### config.mk
export PLATFORM = asap7
export DESIGN_NAME = i2c_target_regfile
export DESIGN_NICKNAME = d
export VERILOG_FILES = /design/src/rtl/i2c_target_regfile.sv
export SDC_FILE = /design/constraint.sdc
export NUM_CORES = 1
export LEC_CHECK = 0
export CORE_MARGIN = 2
export CORE_UTILIZATION = 60
export CORNER = BC
export CTS_CLUSTER_SIZE = 12
export DETAILED_ROUTE_END_ITERATION = 10
export DONT_BUFFER_PORTS = 1
export PLACE_DENSITY = 0.79
export SYNTH_ARGS = -nofsm -noshare
export SYNTH_HDL_FRONTEND = slang
export SYNTH_SLANG_ARGS = --single-unit
export TNS_END_PERCENT = 100
### constraint.sdc
# times in ps, capacitances in fF
create_clock -name clock -period 430 [get_ports clock]
set_input_delay 43 -clock clock [delete_from_list [all_inputs] [get_ports clock]]
set_output_delay 43 -clock clock [all_outputs]
set_load 10 [all_outputs]
### src/rtl/i2c_target_regfile.sv
// I2C target with a byte-wide register file, pointer-then-data writes and auto-incrementing reads.
// Optional feature: define I2C_GENERAL_CALL_EN to ACK the general-call write address 0x00.
module i2c_target_regfile #(
    parameter logic [6:0] ADDR      = 7'h20,
    parameter int         REG_COUNT = 32,
    parameter int         PTR_W     = $clog2(REG_COUNT)
) (
    input  logic                   clock,
    input  logic                   reset,
    input  logic                   SCL,
    input  logic                   SDA_in,
    output logic                   SDA_out,
    input  logic [7:0]             parallel_in,
    output logic [8*REG_COUNT-1:0] registers_packed,
    // wr_strobe is a valid-only pulse with no ready: wr_addr is meaningful only in the strobe cycle.
    output logic                   wr_strobe,
    output logic [PTR_W-1:0]       wr_addr,
    output logic                   busy
);

    typedef enum logic [3:0] {
        ST_IDLE, ST_ADDR, ST_ADDR_ACK, ST_PTR, ST_PTR_ACK,
        ST_WDATA, ST_WDATA_ACK, ST_RDATA, ST_RDATA_ACK, ST_IGNORE
    } state_t;

    state_t           state;
    logic             scl_s1, scl_s2, scl_q, sda_s1, sda_s2, sda_q;
    logic             scl_rise, scl_fall, sda_rise, sda_fall;
    logic [3:0]       bit_cnt;
    logic [7:0]       shift;
    logic [PTR_W-1:0] ptr;
    logic             rw;
    logic             ack_phase;
    logic [7:0]       regs [REG_COUNT];

    logic             start_cond, stop_cond, last_bit;
    logic [7:0]       byte_in;
    logic             addr_match, gc_match, ptr_ok;
    logic [PTR_W-1:0] ptr_next_wr, ptr_next_rd;

    always_ff @(posedge clock) begin
        if (reset) begin
            scl_s1   <= 1'b0;
            scl_s2   <= 1'b0;
            scl_q    <= 1'b0;
            sda_s1   <= 1'b0;
            sda_s2   <= 1'b0;
            sda_q    <= 1'b0;
            scl_rise <= 1'b0;
            scl_fall <= 1'b0;
            sda_rise <= 1'b0;
            sda_fall <= 1'b0;
        end else begin
            scl_s1   <= SCL;
            scl_s2   <= scl_s1;
            scl_q    <= scl_s2;
            sda_s1   <= SDA_in;
            sda_s2   <= sda_s1;
            sda_q    <= sda_s2;
            scl_rise <= scl_s2 & ~scl_q;
            scl_fall <= ~scl_s2 & scl_q;
            sda_rise <= sda_s2 & ~sda_q;
            sda_fall <= ~sda_s2 & sda_q;
        end
    end

    // scl_q holds the SCL level that the registered SDA edge was detected against.
    assign start_cond  = sda_fall & scl_q;
    assign stop_cond   = sda_rise & scl_q;
    assign byte_in     = {shift[6:0], sda_q};
    assign last_bit    = scl_rise && (bit_cnt == 4'd7);
    assign addr_match  = (byte_in[7:1] == ADDR);
    assign ptr_ok      = ({1'b0, byte_in} < 9'(REG_COUNT));
    assign ptr_next_wr = (ptr == PTR_W'(REG_COUNT - 1)) ? PTR_W'(1) : ptr + PTR_W'(1);
    assign ptr_next_rd = (ptr == PTR_W'(REG_COUNT - 1)) ? '0 : ptr + PTR_W'(1);

`ifdef I2C_GENERAL_CALL_EN
    assign gc_match = (byte_in == 8'h00);
`else
    assign gc_match = 1'b0;
`endif

    always_ff @(posedge clock) begin
        if (reset) begin
            state     <= ST_IDLE;
            bit_cnt   <= '0;
            shift     <= '0;
            ptr       <= '0;
            rw        <= 1'b0;
            ack_phase <= 1'b0;
            SDA_out   <= 1'b1;
            wr_strobe <= 1'b0;
            wr_addr   <= '0;
            busy      <= 1'b0;
            for (int j = 0; j < REG_COUNT; j++) regs[j] <= '0;
        end else begin
            wr_strobe <= 1'b0;
            if (start_cond) begin
                state     <= ST_ADDR;
                bit_cnt   <= '0;
                ack_phase <= 1'b0;
                SDA_out   <= 1'b1;
            end else if (stop_cond) begin
                state     <= ST_IDLE;
                ack_phase <= 1'b0;
                SDA_out   <= 1'b1;
                busy      <= 1'b0;
            end else begin
                case (state)
                    ST_ADDR: if (scl_rise) begin
                        shift   <= byte_in;
                        bit_cnt <= bit_cnt + 4'd1;
                        if (last_bit) begin
                            if (addr_match || gc_match) begin
                                rw        <= byte_in[0];
                                busy      <= 1'b1;
                                ack_phase <= 1'b0;
                                state     <= ST_ADDR_ACK;
                            end else begin
                                state <= ST_IGNORE;
                            end
                        end
                    end
                    // First fall after the byte pulls SDA low, the next one ends the ACK slot.
                    ST_ADDR_ACK, ST_PTR_ACK, ST_WDATA_ACK: if (scl_fall) begin
                        if (!ack_phase) begin
                            SDA_out   <= 1'b0;
                            ack_phase <= 1'b1;
                        end else begin
                            ack_phase <= 1'b0;
                            bit_cnt   <= '0;
                            if (state == ST_ADDR_ACK && rw) begin
                                state   <= ST_RDATA;
                                shift   <= regs[ptr];
                                SDA_out <= regs[ptr][7];
                            end else begin
                                SDA_out <= 1'b1;
                                state   <= (state == ST_ADDR_ACK) ? ST_PTR : ST_WDATA;
                            end
                        end
                    end
                    ST_PTR: if (scl_rise) begin
                        shift   <= byte_in;
                        bit_cnt <= bit_cnt + 4'd1;
                        if (last_bit) begin
                            if (ptr_ok) begin
                                ptr   <= byte_in[PTR_W-1:0];
                                state <= ST_PTR_ACK;
                            end else begin
                                state <= ST_IGNORE;
                            end
                        end
                    end
                    ST_WDATA: if (scl_rise) begin
                        shift   <= byte_in;
                        bit_cnt <= bit_cnt + 4'd1;
                        if (last_bit) begin
                            if (ptr != '0) begin
                                regs[ptr] <= byte_in;
                                wr_strobe <= 1'b1;
                                wr_addr   <= ptr;
                                ptr       <= ptr_next_wr;
                            end
                            state <= ST_WDATA_ACK;
                        end
                    end
                    ST_RDATA: begin
                        if (scl_rise) begin
                            bit_cnt <= bit_cnt + 4'd1;
                        end else if (scl_fall) begin
                            if (bit_cnt == 4'd8) begin
                                SDA_out   <= 1'b1;
                                ack_phase <= 1'b0;
                                state     <= ST_RDATA_ACK;
                            end else begin
                                SDA_out <= shift[6];
                                shift   <= {shift[6:0], 1'b0};
                            end
                        end
                    end
                    ST_RDATA_ACK: begin
                        if (scl_rise && !ack_phase) begin
                            if (!sda_q) begin
                                ptr       <= ptr_next_rd;
                                ack_phase <= 1'b1;
                            end else begin
                                state <= ST_IGNORE;
                            end
                        end else if (scl_fall && ack_phase) begin
                            ack_phase <= 1'b0;
                            bit_cnt   <= '0;
                            state     <= ST_RDATA;
                            shift     <= regs[ptr];
                            SDA_out   <= regs[ptr][7];
                        end
                    end
                    default: ;
                endcase
            end
            regs[0] <= parallel_in;
        end
    end

    for (genvar g = 0; g < REG_COUNT; g++) begin : g_pack
        assign registers_packed[8*g +: 8] = regs[g];
    end

endmodule

**Yosys cells after proc, flatten, opt, wreduce, memory -nomap -nowiden**

Memories as Yosys holds them, arrays and structs flattened. A register that Yosys moved wholly into a read port is not among the register bits.
Index checks and enable logic that the tools add are counted.

- Flip-flop bits (word level): 40
- Bits in writable memories: 256
- Output and inout port bits: 264
- Word-level logic and storage cells: 212
- Memories: 1

- $add $sub $neg: 2
- $lt $le $gt $ge: 1
- Equality and inequality tests: 50
- Muxes and demuxes: 91
- Bitwise operators: 13
- Reduce and logical (&&, ||, !) cells: 33

Memory list:

| memory | words | width | read ports | clocked after Yosys merged registers in | write ports | line | source |
|---|---|---|---|---|---|---|---|
| regs | 32 | 8 | 33 | 1 | 32 | 34 | `logic [7:0] regs [REG_COUNT];` |

Operators with widths:

| operator | count |
|---|---|
| $mux 4 | 21 |
| $mux 5 | 13 |
| $mux 7 | 9 |
| $ne 4x4->1 const B | 11 |
| $ne 2x2->1 const B | 20 |
| $mux 1 | 38 |
| $pmux 7 s4 | 1 |
| $reduce_and 14->1 | 2 |
| $pmux 4 s6 | 1 |
| $eq 4x3->1 const B | 5 |
| $reduce_and 6->1 | 3 |
| $mux 8 | 2 |
| $pmux 5 s3 | 1 |
| $pmux 4 s3 | 1 |
| $reduce_and 12->1 | 1 |
| $reduce_and 11->1 | 1 |
| $ne 5x5->1 const B | 2 |
| $reduce_and 10->1 | 1 |
| $ne 3x3->1 const B | 3 |
| $reduce_bool 3->1 | 3 |
| $reduce_or 3->1 | 3 |
| $eq 4x2->1 const B | 2 |
| $eq 4x4->1 const B | 2 |
| $lt 8x6->1 const B | 1 |
| other kinds (24) | 43 |

**Logic depth before layout (Yosys ltp)**

Gate-level depths: netlist (run 1).

- Depth in word-level cells: 11
- Depth in mapped cells: 11
- Mapped depth without buffers: 7

**Worst setup path after synthesis (run 1)**

OpenSTA, ideal clock, no wires.

- Path type: register to register
- From: register state[3]
- To: memory regs[10][1]
- Library setup time: 7.4 ps
- Data arrival time: 264.3 ps
- Data required time: 422.6 ps
- Path slack: 158.3 ps
- Cell stages (with the launch flop): 11
- Buffers on the path: 3
- Path through: DFFHQNx1 -> INVx2 -> OR4x2 -> OR5x1 -> BUFx6f -> OR3x1 -> BUFx6f -> OR2x2 -> BUFx6f -> AND3x1 -> AO21x2

RTL lines:

| item | line | source |
|---|---|---|
| start: declaration | 26 | `state_t state;` |
| start signal: assignment | 138 | `state <= (state == ST_ADDR_ACK) ? ST_PTR : ST_WDATA;` |
| end: declaration | 34 |  |

==> results of run 1 <==
cell usage after synthesis, types with 2 or more instances:
master / instances / share of area (%)
AOI21x1: 12 / 0.62
OA21x2: 29 / 1.3
OR5x1: 3 / 0.16
NAND2x1: 97 / 3.8
AO32x1: 14 / 0.73
OR3x1: 239 / 9.3
XNOR2x2: 2 / 0.14
DFFHQNx1: 301 / 39
OAI21x1: 193 / 10
AND3x1: 76 / 3.0
AND2x2: 70 / 2.7
AO221x1: 10 / 0.65
NOR3x1: 4 / 0.29
BUFx6f: 6 / 0.39
BUFx3: 6 / 0.23
AND5x1: 3 / 0.16
NOR2x1: 59 / 2.3
BUFx2: 147 / 4.8
INVx1: 296 / 5.8
OR2x2: 34 / 1.3
AND4x1: 5 / 0.23
AO22x1: 10 / 0.58
AO222x2: 5 / 0.39
AO21x2: 9 / 0.41
OAI22x1: 3 / 0.19
AO21x1: 106 / 4.1
OR4x1: 31 / 1.4
OA211x2: 111 / 5.8
routing by layer:
layer / vias to the layer above / routed length, um / global-route usage (%)
M5: 10 / 286 / 3.22
M2: 9615 / 2050 / 30.9
M7: - / 0 / 0
M1: 6211 / - / -
M4: 281 / 1300 / 7.64
M3: 1915 / 3140 / 28.5
M6: 0 / 5 / 0
registers in the layout, summed over array words and instances, names as in the netlist, 4 cells and up, named ones only:
signal   count
bit_cnt      4
wr_addr      5
ptr          5
state        4
regs       256
shift        7
final cells by class:
class                      instances  area, um^2
sequential                       301        87.8
tap                              142        4.14
fill                            1950         139
timing repair buffer              59        4.65
clock buffer                      61        8.47
clock inverter                     3       0.262
multi-input combinational       1129         112
inverter                         298        13.1
power by group through the flow:
stage / registers, mW / logic [mW] / clock network [mW]
after floorplan: 1.16 / 0.741 / 0
after global placement: 1.20 / 0.772 / 0
after detailed placement: 1.20 / 0.776 / 0
after CTS: 1.17 / 0.784 / 0.870
after global routing: 1.17 / 0.818 / 0.908
final: 1.17 / 0.801 / 0.877
cells by family (layout without fill, tap and decap cells):
group                     count (synthesis)  after routing  synth area share [%]
buffers and inverters                   457            421                  11.2
and+or+nand+nor                         623            623                  24.7
xor gates and xnor gates                  2              2                 0.143
DFF                                     301            301                  39.0
AOI/OAI and AO/OA                       504            504                  24.9
timing repair:
action | 4_1_cts | 5_1_grt
setup buffers | 0 | 0
endpoints found under the hold margin | 18 | 11
hold buffers | 31 | 8
how the worst min path moves through the flow:
stage                         from         end  slack (ps)  cells past startpoint
floorplan                   scl_s1      scl_s2          33                      1
global placement            scl_s1      scl_s2          34                      1
finish              parallel_in[2]  regs[0][2]           5                      4
global route        parallel_in[7]  regs[0][7]         0.9                      4
detailed placement          sda_s1      sda_s2          33                      1
CTS                          reset      scl_s2         0.2                      2
stage by stage:
stage	power [mW]	std cells	util, %	setup slack [ps]
after floorplan	1.90	1887	-	158
after global placement	1.97	1890	59.2	95.7
after detailed placement	1.98	1890	59.2	89.4
after CTS	2.82	1985	62.2	91.1
after global routing	2.90	1993	62.4	80.1
final	2.85	1993	62.4	81.7
tightest hold or removal path: stages:
cell	delay (ps)
BUFx2	10
BUFx2	12
AND2x2	13
BUFx2	12
==> run summary, run 1 <==
Status -> complete, but fails checks
Failing checks -> max-slew violations
Critical path, cell by cell -> INVx2 > OR4x2 > OR5x1 > OR3x1 > OR2x2 > AND3x1 > AO21x1
Die H -> 23.4 um
Max incr delay on CP -> 75 ps
Via count -> 18000
FF+latch count, synth -> 301
CP Capture Point -> regs[9][4]
Global-route wire length before repair -> 9610 um
I/O Buffers -> 0
R2r endpoint -> regs[9][4]
Slew @ Worst Pin -> 337 ps
Initial DRT Pass Iterations -> 6
Placer Congestion -> 0.626
TNS Setup -> 0 ps
Vias in the first global route -> 15300
Ports -> 276
Data required, critical path -> 501 ps
RSZ-0062 raised after global routing -> false
Mean Syn Cell Area -> 0.119 um^2
CP Capture Type -> flop
Dpl cell area -> 219 um^2
R2R depth -> 7
Routed WL -> 6780 um
Register area share after synthesis -> 39.0%
Mapped Nets -> 1899
Power per Cell Area -> 12400 mW/mm^2
Max-Cap Viols -> 0
DRC Markers -> 0
CTS sink count -> 301
Final min period -> 348 ps
Worst min path class -> primary input to flop
Worst Path Buf+Inv -> 1
Core area -> 370 um^2
Fin. max-slew vios -> 35
Crit. Startpoint -> state[3]
Critical path's slowest cell -> DFFHQNx1
Sw Ratio -> 34.1%
Ys flop type -> DFFHQNx1
Mapped Area -> 225 um^2
Clock share of power -> 30.8%
Switching pwr -> 972 uW
CP arrival -> 419 ps
Area Growth Syn to Fin -> 2.44%
Maximum vdd drop -> 5.42 mV
YS warnings -> 1
CTS clk-pin slew, worst paths -> 12 ps
Fin crit share -> 81.0%
Dpl hpwl -> 4770 um
CTS resizes -> 0
Share of layout cells above drive strength 1 -> 21.1%
LEAKAGE -> 149 nW
P_int -> 1.88 mW
Rel. slew slack -> -5.30%
Achievable Freq -> 2870 MHz
Kind of critical path -> flop to flop
Hold Fails Final Rpt -> 0
Row count -> 71
Commonest cells after routing, fill and taps aside -> DFFHQNx1, INVx1, OR3x1
Synth cell types -> 34
WL per Instance -> 3.40 um
Final #Nets -> 1837
Num CTS Buffers -> 36
Fin Hold WS -> 4.84 ps
GRT Total Usage -> 14.4%
Setup slack, reg-to-reg -> 82 ps
Gate power share -> 28.1%
Register share of total power -> 41.1%
Commonest non-fill, non-tap cell in the layout -> DFFHQNx1
Reg2reg start -> state[3]
Finish-stage setup viols -> 0
Die extent in x -> 23.4 um
Levels on crit path -> 7
Starting DRT DRC Count -> 604
CTS root buf -> BUFx4
Initial Utilization -> 60.9%
TritonCTS clock tree -> done
H-tree Lvls -> 2
Worst Skew -> 6.41 ps
Design area -> 230 um^2
# diodes -> 0
Top Family by Delay on Critical Path -> simple AND/OR/NAND/NOR gates
Gr ovfl total -> 0
Insertion delay to the later sink of the worst-skew pair -> 75 ps
Post-synth ARST share -> 0%
Syn Inst Count -> 1887
CP max FO -> 17
CTS Buffer Depth -> 3
Antenna violation net count after detailed routing -> 0
Die area -> 546 um^2
Via/cell ratio -> 9.05
Startpoint types -> flop
Pin count of the biggest net entering global routing -> 198
No activity file was read; power rests on OpenSTA's default activity.
==> run 2: changes to the inputs <==
--- a/config.mk
+++ b/config.mk
@@ -6,12 +6,12 @@
 export NUM_CORES = 1
 export LEC_CHECK = 0
 export CORE_MARGIN = 2
-export CORE_UTILIZATION = 60
+export CORE_UTILIZATION = 58
 export CORNER = BC
 export CTS_CLUSTER_SIZE = 12
 export DETAILED_ROUTE_END_ITERATION = 10
 export DONT_BUFFER_PORTS = 1
-export PLACE_DENSITY = 0.79
+export PLACE_DENSITY = 0.8
 export SYNTH_ARGS = -nofsm -noshare
 export SYNTH_HDL_FRONTEND = slang
 export SYNTH_SLANG_ARGS = --single-unit
==> constraint.sdc (replaced) <==
# times in ps, capacitances in fF
create_clock -name clock -period 300 [get_ports clock]
set_input_delay 30 -clock clock [delete_from_list [all_inputs] [get_ports clock]]
set_output_delay 30 -clock clock [all_outputs]
set_load 10 [all_outputs]
==> run summary, run 2 (same netlist as run 1, synthesis figures left out) <==
Status -> complete, but fails checks (unchanged)
Failing checks -> max-slew violations, negative setup slack (was max-slew violations)
Hold path depth -> 5 (was 4)
Insertion delay to the later sink of the worst-skew pair -> 74 ps (was 75 ps)
Slew @ Worst Pin -> 514 ps (was 337 ps)
Overall Power -> 4.19 mW (was 2.85 mW)
CP arrival -> 441 ps (was 419 ps)
Area Growth Syn to Fin -> 4.88% (was 2.44%)
Hold Fails Final Rpt -> 0 (unchanged)
Fin Hold WS -> 4.35 ps (was 4.84 ps)
Data required, critical path -> 360 ps (was 501 ps)
Fin crit share -> 127%
CTS clk-pin slew, worst paths -> 11 ps (was 12 ps)
Die area -> 561 um^2 (was 546 um^2)
Top Layer Used -> M6 (unchanged)
Worst Skew -> 6.96 ps (was 6.41 ps)
R2R depth -> 8 (was 7)
Hold Path End -> regs[0][0] (was regs[0][2])
Maximum vdd drop -> 6.75 mV (was 5.42 mV)
Placer Congestion -> 0.633 (was 0.626)
Die H -> 23.7 um (was 23.4 um)
WL per Instance -> 3.35 um (was 3.40 um)
Pin count of the biggest net entering global routing -> 188 (was 198)
Commonest non-fill, non-tap cell in the layout -> DFFHQNx1 (unchanged)
CTS sink count -> 301 (unchanged)
Power per Cell Area -> 17700 mW/mm^2 (was 12400 mW/mm^2)
Starting DRT DRC Count -> 442 (was 604)
Row count -> 72 (was 71)
Worst min path class -> primary input to flop (unchanged)
LEAKAGE -> 157 nW (was 149 nW)
Die extent in x -> 23.7 um (was 23.4 um)
H-tree Lvls -> 2 (unchanged)
M2 Wirelength -> 2140 um (was 2050 um)
DRC Markers -> 0 (unchanged)
Via count -> 18000 (about the same)
Max FFs per register -> 256 (unchanged)
GRT Total Usage -> 13.9% (was 14.4%)
Dpl hpwl -> 4890 um (was 4770 um)
M3 wire length -> 3160 um (was 3140 um)
Core area -> 381 um^2 (was 370 um^2)
Biggest registers after layout -> regs (256), shift (7) (unchanged)
WL M4 -> 1280 um (was 1300 um)
Max-Cap Viols -> 0 (unchanged)
Kind of critical path -> primary input to flop (was flop to flop)
Rel. slew slack -> -60.7% (was -5.30%)
Fin. max-slew vios -> 112 (was 35)
Achievable Freq -> 2620 MHz
Vias in the first global route -> 15500 (was 15300)
Gr ovfl total -> 0 (unchanged)
Initial Utilization -> 59.0% (was 60.9%)
Setup ws final -> -81.3 ps (was 81.7 ps)
Routed WL -> 6840 um (was 6780 um)
Global-route wire length before repair -> 9700 um (was 9610 um)
# hold bufs at CTS -> 43 (was 31)
Fill count -> 1998 (was 1950)
TNS Setup -> -5152 ps (was 0 ps)
Via/cell ratio -> 8.80 (was 9.05)
Commonest cells after routing, fill and taps aside -> DFFHQNx1, INVx1, OR3x1 (unchanged)
I/O Buffers -> 0 (unchanged)
Setup slack, reg-to-reg -> -2 ps (was 82 ps)
Startpoint types -> primary input (was flop)
Final min period -> 381 ps
Ports -> 276 (unchanged)
R2r endpoint -> shift[1] (was regs[9][4])
Antenna violation net count after detailed routing -> 0 (unchanged)
TritonCTS clock tree -> done (unchanged)
Num CTS Buffers -> 36 (unchanged)
Finish-stage setup viols -> 90 (was 0)
CP max FO -> 180 (was 17)
CP Capture Type -> flop (unchanged)
Final #Nets -> 1887 (was 1837)
CTS resizes -> 0 (unchanged)
Initial DRT Pass Iterations -> 4 (was 6)
CTS root buf -> BUFx4 (unchanged)
# diodes -> 0 (unchanged)
Share of layout cells above drive strength 1 -> 23.2% (was 21.1%)
Hold Crit Start -> parallel_in[0] (was parallel_in[2])
Largest register by flop count -> regs (unchanged)
CTS Buffer Depth -> 3 (unchanged)
Postcts setup bufs -> 0 (unchanged)
run 2: cell type report:
class	instances	area [um^2]	area share, %
Clock buffer	62	9.04	3.83
Clock inverter	1	0.0729	0.0309
Inverter	298	13.1	5.56
Multi-Input combinational cell	1129	112	47.5
Sequential cell	301	87.8	37.2
Tap cell	144	4.20	1.78
Timing Repair Buffer	109	9.71	4.12
run 2: stage by stage:
stage / utilization [%] / instance area [um^2] / worst slack [ps] / std cells
after global placement: 58.5 / 223 / 24.1 / 1932
after floorplan: - / 225 / 28.3 / 1887
after detailed placement: 58.5 / 223 / 23.4 / 1932
final: 61.9 / 236 / -81.3 / 2044
after global routing: 61.9 / 236 / -0.182 / 2044
after CTS: 61.7 / 235 / 21.5 / 2038
run 2: critical path: stages:
cell and delay, ps:
BUFx2 17, BUFx24 28, INVx2 137, BUFx3 43, AND3x1 24, AO21x1 13
run 2: metal layers:
metal  global-route usage (%)  up-vias
M5                       2.81        4
M7                          0        -
M6                          0        0
M2                       30.3     9516
M4                       7.29      291
M3                       27.4     1871
M1                          -     6310
run 2: worst max path at each step:
| stage | start | endpoint |
|---|---|---|
| 2_1_floorplan | state[3] | regs[10][1] |
| 3_3_place_gp | flop | shift[0] |
| 3_5_place_dp | flop | shift[0] |
| 4_1_cts | flop | shift[5] |
| 5_1_grt | state[0] | regs[29][7] |
| 6_report | reset | regs[29][2] |
run 2: report_power, final:
part	switching (mW)	internal (mW)	total, mW
clock	0.568	0.736	1.30
sequential	0.0510	1.59	1.64
combinational	0.796	0.447	1.24
total	1.41	2.77	4.19
==> run 3: changes to the inputs <==
--- a/config.mk
+++ b/config.mk
@@ -6,12 +6,12 @@
 export NUM_CORES = 1
 export LEC_CHECK = 0
 export CORE_MARGIN = 2
-export CORE_UTILIZATION = 58
+export CORE_UTILIZATION = 40
 export CORNER = BC
 export CTS_CLUSTER_SIZE = 12
 export DETAILED_ROUTE_END_ITERATION = 10
 export DONT_BUFFER_PORTS = 1
-export PLACE_DENSITY = 0.8
+export PLACE_DENSITY = 0.6
 export SYNTH_ARGS = -nofsm -noshare
 export SYNTH_HDL_FRONTEND = slang
 export SYNTH_SLANG_ARGS = --single-unit
==> run summary, run 3 (same netlist as run 1, synthesis figures left out) <==
Status -> complete, no violations (was complete, but fails checks)
Commonest non-fill, non-tap cell in the layout -> DFFHQNx1 (unchanged)
Die area -> 768 um^2 (was 561 um^2)
Reg area -> 87.8 um^2 (unchanged)
Initial DRT Pass Iterations -> 4 (unchanged)
I/O Buffers -> 0 (unchanged)
Worst min path class -> primary input to flop (unchanged)
Final min period -> 281 ps (was 381 ps)
Slew @ Worst Pin -> 282 ps (was 514 ps)
Reg2reg start -> state[3]
Core area -> 556 um^2 (was 381 um^2)
Area Growth Syn to Fin -> 6.46% (was 4.88%)
Achievable Freq -> 3560 MHz (was 2620 MHz)
Ports -> 276 (unchanged)
Fin cells -> 2079 (was 2044)
Critical path's slowest cell -> OR3x1 (was INVx2)
TNS Setup -> 0 ps (was -5152 ps)
CTS sink count -> 301 (unchanged)
Data required, critical path -> 367 ps (was 360 ps)
Worst Skew -> 8.26 ps (was 6.96 ps)
Rel. slew slack -> 12.0% (was -60.7%)
Maximum vdd drop -> 7.81 mV (was 6.75 mV)
Max FFs per register -> 256 (unchanged)
GRT Total Usage -> 11.3% (was 13.9%)
Pin count of the biggest net entering global routing -> 135 (was 188)
RSZ-0062 raised after global routing -> false
Startpoint types -> flop (was primary input)
Max-Cap Viols -> 0 (unchanged)
CP arrival -> 348 ps (was 441 ps)
Commonest cells after routing, fill and taps aside -> DFFHQNx1, INVx1, OR3x1 (unchanged)
R2R depth -> 7 (was 8)
Hold Fails Final Rpt -> 0 (unchanged)
Share of layout cells above drive strength 1 -> 23.4% (was 23.2%)
H-tree Lvls -> 1 (was 2)
Global-route wire length before repair -> 10500 um (was 9700 um)
CTS clk-pin slew, worst paths -> 10 ps (was 11 ps)
CP Capture Type -> flop (unchanged)
Finish-stage setup viols -> 0 (was 90)
Starting DRT DRC Count -> 588 (was 442)
Gr ovfl total -> 0 (unchanged)
Placer Congestion -> 0.591 (was 0.633)
Die extent in x -> 27.7 um (was 23.7 um)
Multi-input combinational cell area -> 112 um^2 (unchanged)
Fin. max-slew vios -> 0 (was 112)
Routed WL -> 7530 um (was 6840 um)
Vias in the first global route -> 15400 (was 15500)
Dpl cell area -> 225 um^2 (was 223 um^2)
CTS Buffer Depth -> 3 (unchanged)
Via/cell ratio -> 8.68 (was 8.80)
Via count -> 18000 (about the same)
Kind of critical path -> flop to flop (was primary input to flop)
# hold bufs at CTS -> 59 (was 43)
Design area -> 240 um^2 (was 236 um^2)
Dpl hpwl -> 5370 um (was 4890 um)
CTS root buf -> BUFx8 (was BUFx4)
Critical path, cell by cell -> INVx2 > OR4x2 > OR5x1 > OR3x1 > OR2x2 > AND3x1 > AO21x1 (was BUFx2 > BUFx24 > INVx2 > BUFx3 > AND3x1 > AO21x1)
Antenna violation net count after detailed routing -> 0 (unchanged)
TritonCTS clock tree -> done (unchanged)
Final #Nets -> 1904 (was 1887)
# diodes -> 0 (unchanged)
Num CTS Buffers -> 29 (was 36)
Biggest registers after layout -> regs (256), shift (7) (unchanged)
LEAKAGE -> 160 nW (was 157 nW)
Die H -> 27.7 um (was 23.7 um)
Insertion delay to the later sink of the worst-skew pair -> 76 ps (was 74 ps)
Inst Count DP -> 1976 (was 1932)
Max incr delay on CP -> 51 ps (was 137 ps)
Setup slack, reg-to-reg -> 19 ps (was -2 ps)
Power per Cell Area -> 18500 mW/mm^2 (was 17700 mW/mm^2)
Largest register by flop count -> regs (unchanged)
Crit. Startpoint -> state[3] (was reset)
R2r endpoint -> regs[9][1] (was shift[1])
Initial Utilization -> 40.5% (was 59.0%)
Postcts setup bufs -> 0 (unchanged)
WL per Instance -> 3.62 um (was 3.35 um)
CP max FO -> 9 (was 180)
Fill count -> 2765 (was 1998)
Fin crit share -> 93.6% (was 127%)
CP Capture Point -> regs[9][1] (was regs[29][2])
DRC Markers -> 0 (unchanged)
Row count -> 87 (was 72)
-- run 3: area by class of cell --
cell class,instances,area share (%)
Clock inverter,2,0.122
Multi-Input combinational cell,1129,46.8
Timing Repair Buffer,133,4.76
Tap cell,174,2.12
Clock buffer,42,4.10
Inverter,298,5.47
Sequential cell,301,36.7
-- run 3: worst min-delay path by stage --
stage / start / to / slack [ps] / depth (start not counted)
2_1_floorplan: parallel_in[0] / regs[0][0] / 32 / 1
3_3_place_gp: parallel_in[7] / regs[0][7] / 32 / 1
3_5_place_dp: parallel_in[7] / regs[0][7] / 32 / 1
4_1_cts: reset / wr_strobe / 1 / 3
5_1_grt: reset / wr_strobe / 4 / 3
6_report: reset / wr_strobe / 6 / 3
-- run 3: layer usage --
layer	global-route usage [%]	vias to the layer above	wire, um
M2	25.4	10000	2740
M6	0	0	0
M5	2.25	0	274
M7	0	-	0
M3	21.9	1445	3420
M4	5.33	225	1090
M1	-	6332	-
-- run 3: worst max-delay path: cells and delay by family, from the launching register on --
family | cells | cell delay [ps]
AND/OR/NAND/NOR | 5 | 194
AO/OA/AOI/OAI | 1 | 16
flip-flops | 1 | 41
buffers and inverters | 1 | 13
-- run 3: per-stage QoR --
step           hold WS, ps  util (%)  power, mW  setup WS, ps
6_report              5.84      43.1       4.43          19.2
5_1_grt               4.06      43.1       4.53          15.8
4_1_cts               1.48      43.1       4.43          24.1
3_5_place_dp          32.3      40.5       2.90          24.8
3_3_place_gp          32.3      40.5       2.90          28.0
2_1_floorplan         32.2         -       2.73          28.3
-- run 3: where the power goes --
part           internal (mW)  switching, mW
clock                  0.906          0.624
combinational          0.453          0.818
sequential              1.59         0.0405
